File: src/rtl/flow_ctrl_if.sv
// EX-stage instruction, hazard and pipeline-control signals between the core datapath and flow_ctrl.
// The datapath side is master; flow_ctrl is slave.
interface flow_ctrl_if #(
    parameter int PC_W  = 16,
    parameter int CNT_W = 16
);
    logic             ex_valid;
    logic [3:0]       ex_opcode;
    logic [2:0]       ex_br_cond;
    logic [PC_W-1:0]  ex_target;
    logic             ex_set_flags;
    logic             alu_n;
    logic             alu_z;
    logic             alu_v;
    logic             id_ld_use;

    logic             pc_sel;
    logic [PC_W-1:0]  pc_target;
    logic             stall_pc;
    logic             stall_ifid;
    logic             flush_ifid;
    logic             bubble_idex;
    logic             flag_n;
    logic             flag_z;
    logic             flag_v;
    logic             halted;
    logic [CNT_W-1:0] br_taken_cnt;

    modport master (
        output ex_valid, ex_opcode, ex_br_cond, ex_target, ex_set_flags,
               alu_n, alu_z, alu_v, id_ld_use,
        input  pc_sel, pc_target, stall_pc, stall_ifid, flush_ifid, bubble_idex,
               flag_n, flag_z, flag_v, halted, br_taken_cnt
    );

    modport slave (
        input  ex_valid, ex_opcode, ex_br_cond, ex_target, ex_set_flags,
               alu_n, alu_z, alu_v, id_ld_use,
        output pc_sel, pc_target, stall_pc, stall_ifid, flush_ifid, bubble_idex,
               flag_n, flag_z, flag_v, halted, br_taken_cnt
    );
endinterface

File: src/rtl/flow_ctrl.sv
// Branch resolution, N/Z/V flags, load-use stall and HLT drain for the 5-stage core; redirect/stall are 0-cycle combinational.
// No backpressure of its own: a taken branch overrides load-use stalls, and DRAIN/HALT freeze the front end.
module flow_ctrl #(
    parameter int PC_W         = 16,
    parameter int DRAIN_CYCLES = 2,
    parameter int CNT_W        = 16
) (
    input  logic       clk,
    input  logic       rst,
    flow_ctrl_if.slave fc
);
    localparam logic [3:0] OP_B   = 4'b1100;
    localparam logic [3:0] OP_HLT = 4'b1111;
    localparam int         DW     = (DRAIN_CYCLES > 1) ? $clog2(DRAIN_CYCLES) : 1;

    typedef enum logic [1:0] {RUN, DRAIN, HALT} state_t;

    state_t           state, next_state;
    logic [DW-1:0]    drain_cnt, next_drain;
    logic             flag_n_q, flag_z_q, flag_v_q;
    logic [CNT_W-1:0] cnt_q;
    logic             cond_true;
    logic             taken;

    always_ff @(posedge clk or posedge rst) begin
        if (rst) begin
            state     <= RUN;
            drain_cnt <= '0;
            flag_n_q  <= 1'b0;
            flag_z_q  <= 1'b0;
            flag_v_q  <= 1'b0;
            cnt_q     <= '0;
        end else begin
            state     <= next_state;
            drain_cnt <= next_drain;
            // Branches never write flags, even if the decoder leaves ex_set_flags up.
            if (state == RUN && fc.ex_valid && fc.ex_set_flags && fc.ex_opcode != OP_B) begin
                flag_n_q <= fc.alu_n;
                flag_z_q <= fc.alu_z;
                flag_v_q <= fc.alu_v;
            end
            if (taken && cnt_q != '1)
                cnt_q <= cnt_q + 1'b1;
        end
    end

    always_comb begin
        cond_true      = 1'b0;
        taken          = 1'b0;
        next_state     = state;
        next_drain     = drain_cnt;
        fc.pc_sel      = 1'b0;
        fc.stall_pc    = 1'b0;
        fc.stall_ifid  = 1'b0;
        fc.flush_ifid  = 1'b0;
        fc.bubble_idex = 1'b0;
        fc.halted      = 1'b0;

        case (fc.ex_br_cond)
            3'b000:  cond_true = !flag_z_q;
            3'b001:  cond_true = flag_z_q;
            3'b010:  cond_true = !flag_z_q && !flag_n_q;
            3'b011:  cond_true = flag_n_q;
            3'b100:  cond_true = !flag_n_q;
            3'b101:  cond_true = flag_n_q || flag_z_q;
            3'b110:  cond_true = flag_v_q;
            default: cond_true = 1'b1;
        endcase

        case (state)
            RUN: begin
                taken = fc.ex_valid && fc.ex_opcode == OP_B && cond_true;
                if (taken) begin
                    fc.pc_sel      = 1'b1;
                    fc.flush_ifid  = 1'b1;
                    fc.bubble_idex = 1'b1;
                end else if (fc.id_ld_use) begin
                    fc.stall_pc    = 1'b1;
                    fc.stall_ifid  = 1'b1;
                    fc.bubble_idex = 1'b1;
                end
                if (fc.ex_valid && fc.ex_opcode == OP_HLT) begin
                    next_state = DRAIN;
                    next_drain = DW'(DRAIN_CYCLES - 1);
                end
            end
            DRAIN: begin
                fc.stall_pc    = 1'b1;
                fc.flush_ifid  = 1'b1;
                fc.bubble_idex = 1'b1;
                if (drain_cnt == '0)
                    next_state = HALT;
                else
                    next_drain = drain_cnt - 1'b1;
            end
            default: begin
                fc.halted      = 1'b1;
                fc.stall_pc    = 1'b1;
                fc.flush_ifid  = 1'b1;
                fc.bubble_idex = 1'b1;
            end
        endcase
    end

    assign fc.pc_target    = fc.ex_target;
    assign fc.flag_n       = flag_n_q;
    assign fc.flag_z       = flag_z_q;
    assign fc.flag_v       = flag_v_q;
    assign fc.br_taken_cnt = cnt_q;
endmodule
File: src/flat_wrapper.sv
// flat-port wrapper written by rule: the top's interface ports become plain ports
module flow_ctrl_flat 
#(
    parameter int PC_W         = 16,
    parameter int DRAIN_CYCLES = 2,
    parameter int CNT_W        = 16
)
  (clk, rst, fc_ex_valid, fc_ex_opcode, fc_ex_br_cond, fc_ex_target, fc_ex_set_flags, fc_alu_n, fc_alu_z, fc_alu_v, fc_id_ld_use, fc_pc_sel, fc_pc_target, fc_stall_pc, fc_stall_ifid, fc_flush_ifid, fc_bubble_idex, fc_flag_n, fc_flag_z, fc_flag_v, fc_halted, fc_br_taken_cnt);
  flow_ctrl_if #(.PC_W(PC_W), .CNT_W(CNT_W)) fc_i ();
  input  logic clk;
  input  logic rst;
  input wire logic [$bits(fc_i.ex_valid)-1:0] fc_ex_valid;
  input wire logic [$bits(fc_i.ex_opcode)-1:0] fc_ex_opcode;
  input wire logic [$bits(fc_i.ex_br_cond)-1:0] fc_ex_br_cond;
  input wire logic [$bits(fc_i.ex_target)-1:0] fc_ex_target;
  input wire logic [$bits(fc_i.ex_set_flags)-1:0] fc_ex_set_flags;
  input wire logic [$bits(fc_i.alu_n)-1:0] fc_alu_n;
  input wire logic [$bits(fc_i.alu_z)-1:0] fc_alu_z;
  input wire logic [$bits(fc_i.alu_v)-1:0] fc_alu_v;
  input wire logic [$bits(fc_i.id_ld_use)-1:0] fc_id_ld_use;
  output wire logic [$bits(fc_i.pc_sel)-1:0] fc_pc_sel;
  output wire logic [$bits(fc_i.pc_target)-1:0] fc_pc_target;
  output wire logic [$bits(fc_i.stall_pc)-1:0] fc_stall_pc;
  output wire logic [$bits(fc_i.stall_ifid)-1:0] fc_stall_ifid;
  output wire logic [$bits(fc_i.flush_ifid)-1:0] fc_flush_ifid;
  output wire logic [$bits(fc_i.bubble_idex)-1:0] fc_bubble_idex;
  output wire logic [$bits(fc_i.flag_n)-1:0] fc_flag_n;
  output wire logic [$bits(fc_i.flag_z)-1:0] fc_flag_z;
  output wire logic [$bits(fc_i.flag_v)-1:0] fc_flag_v;
  output wire logic [$bits(fc_i.halted)-1:0] fc_halted;
  output wire logic [$bits(fc_i.br_taken_cnt)-1:0] fc_br_taken_cnt;
  assign fc_i.ex_valid = fc_ex_valid;
  assign fc_i.ex_opcode = fc_ex_opcode;
  assign fc_i.ex_br_cond = fc_ex_br_cond;
  assign fc_i.ex_target = fc_ex_target;
  assign fc_i.ex_set_flags = fc_ex_set_flags;
  assign fc_i.alu_n = fc_alu_n;
  assign fc_i.alu_z = fc_alu_z;
  assign fc_i.alu_v = fc_alu_v;
  assign fc_i.id_ld_use = fc_id_ld_use;
  assign fc_pc_sel = fc_i.pc_sel;
  assign fc_pc_target = fc_i.pc_target;
  assign fc_stall_pc = fc_i.stall_pc;
  assign fc_stall_ifid = fc_i.stall_ifid;
  assign fc_flush_ifid = fc_i.flush_ifid;
  assign fc_bubble_idex = fc_i.bubble_idex;
  assign fc_flag_n = fc_i.flag_n;
  assign fc_flag_z = fc_i.flag_z;
  assign fc_flag_v = fc_i.flag_v;
  assign fc_halted = fc_i.halted;
  assign fc_br_taken_cnt = fc_i.br_taken_cnt;
  flow_ctrl #(.PC_W(PC_W), .DRAIN_CYCLES(DRAIN_CYCLES), .CNT_W(CNT_W)) u_core (.clk(clk), .rst(rst), .fc(fc_i));
endmodule
File: config.mk
export PLATFORM = asap7
export DESIGN_NAME = flow_ctrl_flat
export DESIGN_NICKNAME = d
export VERILOG_FILES = /design/src/rtl/flow_ctrl_if.sv /design/src/rtl/flow_ctrl.sv /design/src/flat_wrapper.sv
export SDC_FILE = /design/constraint.sdc
export NUM_CORES = 1
export LEC_CHECK = 0
export BUFFER_PORTS_ARGS = -buffer_cell BUFx2_ASAP7_75t_R
export CAP_MARGIN = 20
export CORE_UTILIZATION = 30
export CORNER = BC
export DETAILED_ROUTE_END_ITERATION = 16
export PLACE_DENSITY = 0.62
export SETUP_SLACK_MARGIN = 5.0
export SLEW_MARGIN = 20
export SYNTH_ARGS = -nofsm -noshare
export SYNTH_HDL_FRONTEND = slang
export SYNTH_SLANG_ARGS = --single-unit
File: constraint.sdc
# times in ps, capacitances in fF
create_clock -name clk -period 360 [get_ports clk]
set_input_delay 18 -clock clk [delete_from_list [all_inputs] [get_ports clk]]
set_output_delay 18 -clock clk [all_outputs]
set_load 0.5 [all_outputs]
# == After elaboration in Yosys (flattened, before gate mapping) ==
# Index checks and enable logic that the tools add are counted.
# op_classes
addsub,2
multipliers,0
n_div,0
n_lt_le_gt_ge,0
n_eq_ne,13
shifts,0
mux,18
bitwise_logic,0
reduce_logical,17
# ops
op,n
16-bit by 1-bit adder with 16-bit output (second input constant),1
16-bit != test (second input constant),1
1-bit two-way mux,13
3-bit equality test (second input constant),3
4-bit equality test (second input constant),2
1-bit logical AND,8
1-bit one-hot mux with 7 select lines,1
3-bit by 2-bit equality test with 1-bit output (second input constant),2
2-bit two-way mux,2
2-bit != test (second input constant),2
4-bit != test (second input constant),1
2-bit one-hot mux with 2 select lines,1
3-bit by 1-bit equality test with 1-bit output (second input constant),1
3-bit logical NOT,1
3-bit AND reduction,1
2-bit by 1-bit equality test with 1-bit output (second input constant),1
1-bit logical NOT,2
2-bit logical NOT,1
1-bit one-hot mux with 2 select lines,1
2-bit AND reduction,1
2-bit nonzero test,1
2-bit OR reduction,1
1-bit logical OR,1
1-bit subtractor (second input constant),1
# totals
reg_bits,22
latch_bits,0
ram_bits,0
mem_bits_ro,0
input_bits,31
out_inout_bits,41
elab_cells,56
mem_count,0

# == Longest topological paths before layout ==
# Gate-level depths: netlist (run 1).
# depth
depth_word,6
ltp_mapped,7
depth_no_buf,6

# == Worst setup path after synthesis (run 1) ==
# Ideal clock, no wire load.
# synth_timing
path_kind,register to register
startpoint,"register u_core.cnt_q[1], in the netlist u_core.fc.br_taken_cnt[1]"
endpoint,"register u_core.cnt_q[2], in the netlist u_core.fc.br_taken_cnt[2]"
setup_ps,15.2
arrival_time_ps,213.2
required_time_ps,344.8
setup_slack_ps,131.6
path_stages_with_launch,8
path_buffers,1
period_less_slack_ps,228.4
path_cell_list,DFFASRHQNx1 -> OR5x1 -> OR4x1 -> OR2x2 -> NAND3x2 -> BUFx6f -> OR3x2 -> XNOR2x1
# synth_between
elab_chain_cells,2
elab_cells_between_ends,3
classes_between,1 x add/sub; 1 x eq/ne; 1 x reduce/logical
# synth_rtl
item,line_no,rtl
from (decl),flow_ctrl.sv:21,logic [CNT_W-1:0] cnt_q;
from (signal assigned),flow_ctrl.sv:43,cnt_q <= cnt_q + 1'b1;
branches (longest 2 deep; another with 16-bit by 1-bit adder with 16-bit output),-,
# Several ways; the timed one is not identified.
# A chain may end at the register's enable or synchronous reset.

# == Worst setup path in the final report (run 1) ==
# layout_timing
startpoint,"register u_core.cnt_q[1], in the netlist u_core.fc.br_taken_cnt[1]"
endpoint,"register u_core.cnt_q[4], in the netlist u_core.fc.br_taken_cnt[4]"
# Same word-level chain as after synthesis.

==> results of run 1 <==
[sequential cells by signal, summed over array words and instances (netlist names)]
register and cells:
u_core.fc.br_taken_cnt 16, u_core.fc.flag_n 1, u_core.fc.flag_z 1, u_core.fc.flag_v 1
u_core.state 2, u_core.drain_cnt 1
[cells in the mapped netlist (all sizes together)]
master	count	area, sq um
OAI21	4	0.467
INV	30	1.31
OR3	7	0.656
TIEHI	1	0.0437
DFFASRHQN	22	8.34
BUF	17	1.31
OR4	9	0.962
AOI22	1	0.146
AOI21	1	0.117
AO21	2	0.175
NAND3	1	0.292
AND2	6	0.525
OA222	1	0.175
OA21	4	0.408
OR2	3	0.262
OA221	1	0.233
NOR2	2	0.175
NAND2	9	0.787
OR5	3	0.350
MAJ	1	0.131
AND4	2	0.204
XNOR2	12	2.03
[power groups by stage]
stage | Clock, mW | Combinational, mW | Sequential, mW
floorplan | 0 | 0.0129 | 0.0657
global placement | 0 | 0.0151 | 0.0658
detailed placement | 0 | 0.0152 | 0.0658
CTS | 0.0529 | 0.0159 | 0.0637
global route | 0.0552 | 0.0168 | 0.0637
finish | 0.0514 | 0.0158 | 0.0636
[area by class of cell]
type / instances / area share (%)
sequential: 22 / 35.0
multi-input combinational: 69 / 33.9
timing repair buffer: 42 / 12.8
tap: 58 / 7.09
inverter: 30 / 5.50
tie: 22 / 4.03
clock buffer: 4 / 1.65
[cells in the final DEF, fill, tap and decap left out, types with 2 or more instances in the layout]
| cell type | n |
|---|---|
| OA21x2 | 4 |
| OR3x1 | 4 |
| DFFASRHQNx1 | 22 |
| OAI21x1 | 4 |
| INVx1 | 30 |
| OR4x2 | 3 |
| NOR2x1 | 2 |
| XNOR2x1 | 7 |
| NAND2x1 | 9 |
| AO21x1 | 2 |
| OR5x1 | 3 |
| BUFx2 | 45 |
| AND2x2 | 6 |
| XNOR2x2 | 5 |
| OR4x1 | 6 |
| TIEHIx1 | 22 |
| OR2x2 | 3 |
| AND4x1 | 2 |
| OR3x2 | 3 |
[how the worst min path moves through the flow]
stage | startpoint | to | slack [ps] | depth (start not counted)
final | fc_alu_v | u_core.fc.flag_v | 7 | 3
after global routing | fc_alu_v | u_core.fc.flag_v | 4 | 3
after CTS | fc_alu_v | u_core.fc.flag_v | 6 | 3
after detailed placement | fc_alu_v | u_core.fc.flag_v | 34 | 2
after global placement | fc_alu_v | u_core.fc.flag_v | 34 | 2
after floorplan | fc_alu_v | u_core.fc.flag_v | 23 | 1
[routing by layer]
| layer | wire [microns] | track usage, % | up-vias |
|---|---|---|---|
| M1 | - | - | 496 |
| M2 | 118 | 8.36 | 657 |
| M3 | 148 | 7.71 | 63 |
| M4 | 40 | 2.88 | 49 |
| M5 | 25 | 1.80 | 6 |
| M6 | 1 | 0.198 | 0 |
| M7 | 0 | 0 | - |
[stage by stage]
step | power (mW) | cell area, sq um | utilization, %
finish | 0.131 | 23.9 | 38.4
global route | 0.136 | 23.9 | 38.4
CTS | 0.132 | 23.9 | 38.4
detailed placement | 0.0809 | 23.2 | 37.4
global placement | 0.0809 | 23.2 | 37.4
floorplan | 0.0785 | 20.0 | -
[worst max-delay path, stage by stage (launching register included)]
cell and delay, ps:
DFFASRHQNx1 58, OR5x1 44, OR4x1 36, OR2x2 24, NAND3x2 25, OR5x1 25, XNOR2x2 21
[what timing repair did]
item	in CTS	in global routing
gates resized for setup	0	0
hold buffers	3	0
hold endpoints to repair	3	0
[logic make-up after synthesis]
| kind of cell | share of synthesized area [%] |
|---|---|
| buffers and inverters | 13.7 |
| and+or+nand+nor | 22.1 |
| DFF | 43.7 |
| AOI/OAI and AO/OA | 9.01 |
| xor gates and xnor gates | 10.6 |
| adders and majority gates | 0.687 |
| other | 0.229 |
==> out/results.txt, run 1 <==
outcome: complete, no violations
Num CTS Buffers: 3
H-tree Lvls: 1
critical path arrival: 270 ps
Fmax: 4.04 GHz
clk sinks: 22
Tmin final: 248 ps
Final Cycle Share: 68.8%
crit path to: u_core.fc.br_taken_cnt[4]
Initial Utilization: 30.7%
width of the die: 9.98 microns
Reg power frac: 48.6%
reg2reg start: u_core.fc.br_taken_cnt[1]
setup violators final: 0
Nets: 221
post-synthesis sequential area ratio: 43.7%
CTS Buffer Depth: 2
Clk pwr share: 39.3%
synth-to-layout area growth: 24.9%
CORE AREA: 62.2 sq um
slew at the pin closest to its max-slew limit: 135 ps
via count: 1271
CTS root buf: BUFx2
Worst Skew: 3.10 ps
Slew headroom: 57.8%
largest net degree at the start of global routing: 23
first-pass GRT wire length: 534 microns
post-synthesis cell type count: 26
synthesized flop and latch total: 22
Setup Fix Bufs, Post-CTS: 0
startpoint types: register
setup TNS: 0 ps
final wirelength: 334 microns
Die Height: 9.98 microns
CP endpoint kind: register
die area: 99.6 sq um
post-DP HPWL: 283 microns
FF/Latch Area: 8.34 sq um
VDD IR-drop max: 1.67 mV
P_int: 93.8 uW
non-filler instance count after layout: 247
DR pass1 iterations: 2
Synth Area per Inst: 0.137 sq um
Syn Inst Count: 139
clock-pin slew of the registers on the worst-case setup and hold paths: 27 ps
RSZ-0062 raised after global routing: no
io pins: 72
synthesized area: 19.1 sq um
drt wl/cell: 1.35 microns
Site Rows: 29
Sw Share: 28.3%
ratio of cells with drive above 1 in the final layout: 39.2%
crit path launch: u_core.fc.br_taken_cnt[1]
kind of critical path: reg -> reg
Pleak: 13.0 nW
fill count: 332
Clk Latency, worst-skew pair: 35 ps
vias in the first global route: 1204
worst-case hold slack: 6.54 ps
final worst setup slack: 112 ps
GP Congestion: 0.493
worst r2r path cells: 6
Place WS: 117 ps
synth warn: 1
Routed Antenna Nets: 0
ant diodes: 0
Buffers on Ports: 39
area occupied by multi-input gates: 8.09 sq um
HP Class: in -> reg
R2R Path End: u_core.fc.br_taken_cnt[4]
Fin. Hold Viols: 0
grt ovf: 0
Gate power share: 12.1%
post-route DRC violation count: 0
initial drt markers: 8
Critical Path Fanout Max: 12
post-DR vias/cell: 5.15
Pins Over Slew Limit: 0
P per Cell Area: 5490 nW/um^2
Max-Cap Viols: 0
worst path required time: 383 ps
GRT Total Usage: 4.22%
P_sw: 37.0 uW
TritonCTS clock tree: built
Placed Cells: 240
R2R setup slack: 112 ps
Power figures use the tool's default switching activity.
==> inputs of run 2 (changes only) <==
==> constraint.sdc (replaced) <==
# times in ps, capacitances in fF
create_clock -name clk -period 249 [get_ports clk]
set_input_delay 12.45 -clock clk [delete_from_list [all_inputs] [get_ports clk]]
set_output_delay 12.45 -clock clk [all_outputs]
set_load 0.5 [all_outputs]
==> run 2 against run 1 <==
Cell count increased by 2.4%. Setup slack worse by 100 ps. Power increased by 30%. Final area up 1.8%.
==> out/results.txt, run 2 (synthesized netlist as in run 1, its figures left out) <==
Initial Utilization: 30.7% (unchanged)
Site Rows: 29 (unchanged)
grt ovf: 0 (unchanged)
final wirelength: 345 microns (+3.3%)
Routed Antenna Nets: 0 (unchanged)
P per Cell Area: 7020 nW/um^2 (+28%)
slowest stage cell, crit path: DFFASRHQNx1
DR pass1 iterations: 3 (+1)
clock-pin slew of the registers on the worst-case setup and hold paths: 26 ps (about the same)
Max-Cap Viols: 0 (unchanged)
CORE AREA: 62.2 sq um (unchanged)
Placed Cells: 245 (+2.1%)
Critical Path Fanout Max: 12 (unchanged)
WL M2: 117 microns (-0.85%)
GP Congestion: 0.503 (+2.0%)
Fmax: 4.21 GHz (+4.3%)
Die Height: 9.98 microns (unchanged)
CTS root buf: BUFx2
Buffers on Ports: 39 (unchanged)
post-DP HPWL: 288 microns (+1.9%)
reg2reg start: u_core.fc.br_taken_cnt[3]
slew at the pin closest to its max-slew limit: 137 ps (+1.97 ps)
CP endpoint kind: register
critical path's top delay family: simple AND/OR/NAND/NOR gates
Worst Skew: 2.66 ps (-0.441 ps)
cell mode on critical path: OR5x1
crit-path max cell delay: 48 ps (-10 ps)
H-tree Lvls: 1 (unchanged)
Num CTS Buffers: 3 (unchanged)
M3 wire length: 155 microns (+4.7%)
width of the die: 9.98 microns (unchanged)
Fin. Hold Viols: 0 (unchanged)
Tmin final: 238 ps (-10.1 ps)
Slew headroom: 57.2% (-0.62 points)
TritonCTS clock tree: built
kind of critical path: reg -> reg
hold_sp: fc_alu_n
CTS resizes: 0 (unchanged)
worst path buffer plus inverter count: 0 (unchanged)
crit path launch: u_core.fc.br_taken_cnt[3]
R2R Path End: u_core.fc.br_taken_cnt[4]
DR WL M4: 46 microns (+15%)
commonest non-fill, non-tap cell in the layout: BUFx2
Pleak: 13.6 nW (+4.8%)
highest-count cells in the layout ignoring fill and taps: 46 x BUFx2, 30 x INVx1, 22 x DFFASRHQNx1, 22 x TIEHIx1, 9 x NAND2x1
setup TNS: 0 ps (unchanged)
initial drt markers: 30 (+22)
critical-path cell list: OR5x1, OR4x1, OR2x2, NAND3x2, OR5x1, XNOR2x2
Nets: 228 (+3.2%)
Final Cycle Share: 95.4% (+27 points)
first-pass GRT wire length: 558 microns (+4.5%)
RSZ-0062 raised after global routing: no
R2R setup slack: 11 ps (-101 ps)
Pins Over Slew Limit: 0 (unchanged)
setup violators final: 0 (unchanged)
non-filler instance count after layout: 253 (+2.4%)
max reg flops: 16 (unchanged)
post-route DRC violation count: 0 (unchanged)
ratio of cells with drive above 1 in the final layout: 41.0% (+1.9 points)
io pins: 72 (unchanged)
Overall Power: 170 uW (+30%)
VDD IR-drop max: 2.13 mV (+27%)
Clk Latency, worst-skew pair: 35 ps (about the same)
clk sinks: 22 (unchanged)
Cells on Worst Hold Path: 3 (unchanged)
worst path required time: 271 ps (-111 ps)
largest net degree at the start of global routing: 23 (unchanged)
ant diodes: 0 (unchanged)
post-DR vias/cell: 5.23 (+1.6%)
die area: 99.6 sq um (unchanged)
CTS Buffer Depth: 2 (unchanged)
worst r2r path cells: 6 (unchanged)
vias in the first global route: 1302 (+8.1%)
GRT Total Usage: 4.31% (+0.095 points)
drt wl/cell: 1.36 microns (+0.84%)
Hold Path End: u_core.fc.flag_n
startpoint types: register
HP Class: in -> reg
critical path arrival: 260 ps (-10 ps)
via count: 1323 (+4.1%)
outcome: complete, no violations
synth-to-layout area growth: 27.1%
-- run 2: cell count changes in the layout (fill, tap and decap cells not counted) --
cell / delta
BUFx2: +1
BUFx8: -1
BUFx3: +6
-- run 2: where the power goes --
group	switching, mW	internal [mW]	leakage, nW	total (mW)
sequential	0.000884	0.0912	2.49	0.0920
clock	0.0386	0.0166	0.130	0.0551
combinational	0.0129	0.0103	11.0	0.0232
-- run 2: layout make-up --
class                           instances  area (sq um)
Clock buffer                            3         0.219
Fill cell                             340          37.9
Inverter                               30          1.31
Multi-Input combinational cell         69          8.09
Sequential cell                        22          8.34
Tap cell                               58          1.69
Tie cell                               22         0.962
Timing Repair Buffer                   49          3.66
-- run 2: metal layers --
| metal | track usage [%] | share of wire, % | up-vias |
|---|---|---|---|
| M7 | 0 | 0 | - |
| M6 | 0.198 | 0.29 | 0 |
| M5 | 1.63 | 7.0 | 8 |
| M4 | 2.75 | 13 | 47 |
| M3 | 8.37 | 45 | 74 |
| M2 | 8.32 | 34 | 686 |
| M1 | - | - | 508 |
-- run 2: worst reg2reg max path: cells and delay by family (launching register included) --
family | cells | stage delay [ps]
xor gates and xnor gates | 1 | 21
DFF | 1 | 48
and+or+nand+nor | 5 | 156
-- run 2: repair_timing --
item                                    in CTS  in global routing
setup buffers                                0                  1
hold buffers                                 3                  1
endpoints found under the setup margin       0                  1
endpoints found under the hold margin        3                  1
-- run 2: worst max path at each step --
stage | end | cells after the start
finish | u_core.fc.br_taken_cnt[4] | 6
global route | u_core.fc.br_taken_cnt[4] | 6
CTS | u_core.fc.br_taken_cnt[4] | 6
detailed placement | u_core.fc.br_taken_cnt[4] | 6
global placement | u_core.fc.br_taken_cnt[4] | 6
floorplan | u_core.fc.br_taken_cnt[2] | 7
-- run 2: metrics by stage --
stage / worst slack (ps) / util (%) / hold slack (ps) / instance area [sq um]
2_1_floorplan: 20.6 / - / 17.3 / 20.0
3_3_place_gp: 16.4 / 38.1 / 24.9 / 23.7
3_5_place_dp: 11.7 / 38.1 / 24.9 / 23.7
4_1_cts: 9.99 / 38.8 / 0.508 / 24.1
5_1_grt: 5.58 / 39.1 / 0.182 / 24.3
6_report: 11.4 / 39.1 / 1.26 / 24.3
==> inputs of run 3 (changes only) <==
--- a/config.mk
+++ b/config.mk
@@ -5,12 +5,13 @@
 export SDC_FILE = /design/constraint.sdc
 export NUM_CORES = 1
 export LEC_CHECK = 0
+export ABC_AREA = 1
 export BUFFER_PORTS_ARGS = -buffer_cell BUFx2_ASAP7_75t_R
 export CAP_MARGIN = 20
 export CORE_UTILIZATION = 30
 export CORNER = BC
 export DETAILED_ROUTE_END_ITERATION = 16
-export PLACE_DENSITY = 0.62
+export PLACE_DENSITY = 0.59
 export SETUP_SLACK_MARGIN = 5.0
 export SLEW_MARGIN = 20
 export SYNTH_ARGS = -nofsm -noshare
==> run 3 against run 2 <==
Register-to-register slack improved by 27 ps. Die area rose by 32%. Clock power grew 42%. Final area grew 30%. Power increased by 120%. Cell count is 25% higher. Via count rose by 29%. Worst hold slack better by 5.7 ps. Synthesized area rose by 41%. Critical endpoint is now fc_bubble_idex.
==> out/results.txt, run 3 <==
outcome: complete, no violations
H-tree Lvls: 1 (unchanged)
CTS resizes: 0 (unchanged)
worst path required time: 237 ps (-35 ps)
non-filler instance count after layout: 317 (+25%)
critical-path cell list: BUFx6f, INVx6, OAI21x1, NOR2x1, OAI21x1, AO21x1, OR2x2, BUFx2
Synth Area per Inst: 0.136 sq um (-1.2%)
GRT Total Usage: 4.42% (+0.11 points)
synth top area cells: DFFASRHQNx1 31%, OAI21x1 16%, NAND2x1 5.2%
crit-path max cell delay: 49 ps (about the same)
Sw Share: 38.5% (+7.7 points)
Worst Skew: 4.00 ps (+1.35 ps)
critical path's top delay family: compound AO/OA/AOI/OAI gates
critical path arrival: 202 ps (-58 ps)
grt ovf: 0 (unchanged)
Fmax: 4.67 GHz (+11%)
Num CTS Buffers: 3 (unchanged)
CP endpoint kind: output pin
final wirelength: 460 microns (+33%)
Fin. Hold Viols: 0 (unchanged)
P per Cell Area: 11600 nW/um^2 (+66%)
post-DP HPWL: 368 microns (+28%)
highest-count cells in the layout ignoring fill and taps: 48 x BUFx2, 36 x OAI21x1, 26 x INVx1
synth-to-layout area growth: 17.2%
GP Congestion: 0.517 (+2.8%)
clock-pin slew of the registers on the worst-case setup and hold paths: 28 ps (+2 ps)
Worst path depth: 8 (+2)
worst r2r path cells: 6 (unchanged)
CTS root buf: BUFx2
area share of the largest cell type after synthesis: 31.0% (-13 points)
slowest stage cell, crit path: DFFASRHQNx1
TritonCTS clock tree: built
setup TNS: 0 ps (unchanged)
kind of critical path: reg -> out
largest net degree at the start of global routing: 23 (unchanged)
Buffers on Ports: 39 (unchanged)
CORE AREA: 86.3 sq um (+39%)
worst path buffer plus inverter count: 3 (+3)
cell mode on critical path: OAI21x1
VDD IR-drop max: 2.63 mV (+24%)
Gate power share: 38.4% (+25 points)
Final Cycle Share: 86.1% (-9.3 points)
slew at the pin closest to its max-slew limit: 146 ps (+9.43 ps)
initial drt markers: 8 (-73%)
post-synthesis sequential area ratio: 31.0% (-13 points)
most frequent cells after synthesis: 36 x OAI21x1, 26 x INVx1, 22 x DFFASRHQNx1
Die Height: 11.5 microns (+15%)
Place WS: 36.6 ps (+24.9 ps)
hold_sp: fc_ex_opcode[0]
max reg flops: 16 (unchanged)
cell taking the most area after synthesis: DFFASRHQNx1
Tmin final: 214 ps (-23.2 ps)
Reg power frac: 40.3% (-14 points)
Nets: 281 (+23%)
post-route design area: 31.5 sq um (+30%)
post-synthesis cell type count: 32 (+23%)
P_sw: 141 uW (+170%)
fill count: 442 (+30%)
ratio of cells with drive above 1 in the final layout: 40.2% (-0.86 points)
synth warn: 1 (unchanged)
die area: 131 sq um (+32%)
P_int: 226 uW (+91%)
setup violators final: 0 (unchanged)
via count: 1704 (+29%)
R2R Path End: u_core.fc.br_taken_cnt[3]
Max-Cap Viols: 0 (unchanged)
post-route DRC violation count: 0 (unchanged)
startpoint types: register
post-layout util: 36.5% (-2.5 points)
RSZ-0062 raised after global routing: no
synthesized flop and latch total: 22 (unchanged)
width of the die: 11.5 microns (+15%)
most frequent cell after synthesis: OAI21x1
placement-stage cell area: 30.3 sq um (+28%)
most used flip-flop cell after synthesis: DFFASRHQNx1
DR pass1 iterations: 3 (unchanged)
Critical Path Fanout Max: 3 (-9)
reg2reg start: u_core.fc.br_taken_cnt[0]
Site Rows: 34 (+17%)
clk sinks: 22 (unchanged)
Placed Cells: 304 (+24%)
area occupied by multi-input gates: 14.3 sq um (+77%)
post-DR vias/cell: 5.38 (+2.8%)
Routed Antenna Nets: 0 (unchanged)
Cells on Worst Hold Path: 3 (unchanged)
Clk Latency, worst-skew pair: 37 ps (+3 ps)
io pins: 72 (unchanged)
Hold Path End: u_core.drain_cnt
R2R setup slack: 38 ps (+27 ps)
vias in the first global route: 1646 (+26%)
first-pass GRT wire length: 767 microns (+37%)
synthesized area: 26.9 sq um (+41%)
drt wl/cell: 1.45 microns (+6.4%)
commonest non-fill, non-tap cell in the layout: BUFx2
Clk pwr share: 21.3% (-11 points)
HP Class: in -> reg
Initial Utilization: 31.2% (+0.42 points)
final worst setup slack: 34.6 ps (+23.2 ps)
asr flop ratio synth: 100% (unchanged)
FF/Latch Area: 8.34 sq um (unchanged)
Slew headroom: 54.3% (-2.9 points)
Syn Inst Count: 198 (+42%)
ant diodes: 0 (unchanged)
Pleak: 16.7 nW (+23%)
Pins Over Slew Limit: 0 (unchanged)
CTS Buffer Depth: 2 (unchanged)
-- run 3: worst max-delay path by stage --
stage	start	endpoint	slack, ps
floorplan	u_core.fc.br_taken_cnt[1]	u_core.fc.br_taken_cnt[10]	57
finish	u_core.fc.flag_n	fc_bubble_idex	35
CTS	u_core.fc.flag_n	fc_stall_pc	5
detailed placement	u_core.fc.flag_n	u_core.fc.br_taken_cnt[0]	37
global placement	u_core.fc.flag_n	u_core.fc.br_taken_cnt[0]	39
global route	u_core.fc.flag_n	fc_bubble_idex	27
-- run 3: routing by layer --
layer | wire length (microns) | vias up | GRT usage (%)
M5 | 13 | 6 | 0.902
M1 | - | 675 | -
M6 | 0 | 0 | 0.143
M7 | 0 | - | 0
M4 | 48 | 39 | 2.65
M3 | 215 | 72 | 8.44
M2 | 182 | 912 | 9.62
-- run 3: power by group through the flow --
stage,Sequential [mW],Combinational [mW],Clock (mW)
floorplan,0.137,0.134,0
global placement,0.159,0.119,0
detailed placement,0.160,0.119,0
CTS,0.148,0.142,0.0809
global route,0.150,0.148,0.0833
finish,0.148,0.141,0.0780
-- run 3: tightest hold or removal path: cells and delay by family --
| kind | cells | cell delay, ps |
|---|---|---|
| buffers and inverters | 1 | 12 |
| AND/OR/NAND/NOR | 1 | 17 |
| AO/OA/AOI/OAI | 1 | 16 |
-- run 3: through the flow --
step                total power [mW]  hold slack (ps)
global placement               0.278             24.9
floorplan                      0.271             17.3
detailed placement             0.279             24.9
global route                   0.381             5.41
CTS                            0.371             5.92
finish                         0.367             6.99
-- run 3: layout make-up --
| type | instances | share of cell area [%] |
|---|---|---|
| multi-input cells | 116 | 45.6 |
| tie cells | 22 | 3.06 |
| flip-flops and latches | 22 | 26.5 |
| well taps | 68 | 6.30 |
| clock buffers | 4 | 1.25 |
| inverters | 37 | 5.93 |
| repair buffers | 48 | 11.4 |
-- run 3: logic make-up after synthesis --
logic type,after synthesis,share of synthesized area [%]
flip-flops,22,31.0
XOR/XNOR,10,6.02
AND/OR/NAND/NOR,53,25.2
AO/OA/AOI/OAI,53,22.2
other,1,0.163
buffers and inverters,59,15.4
-- run 3: repair_timing --
| action | in CTS | in global routing |
|---|---|---|
| cloned | 0 | 0 |
| pin swaps | 0 | 1 |
| setup endpoints to repair | 1 | 1 |
| setup buffers | 2 | 1 |
| endpoints found under the hold margin | 3 | 0 |
| hold buffers | 6 | 0 |
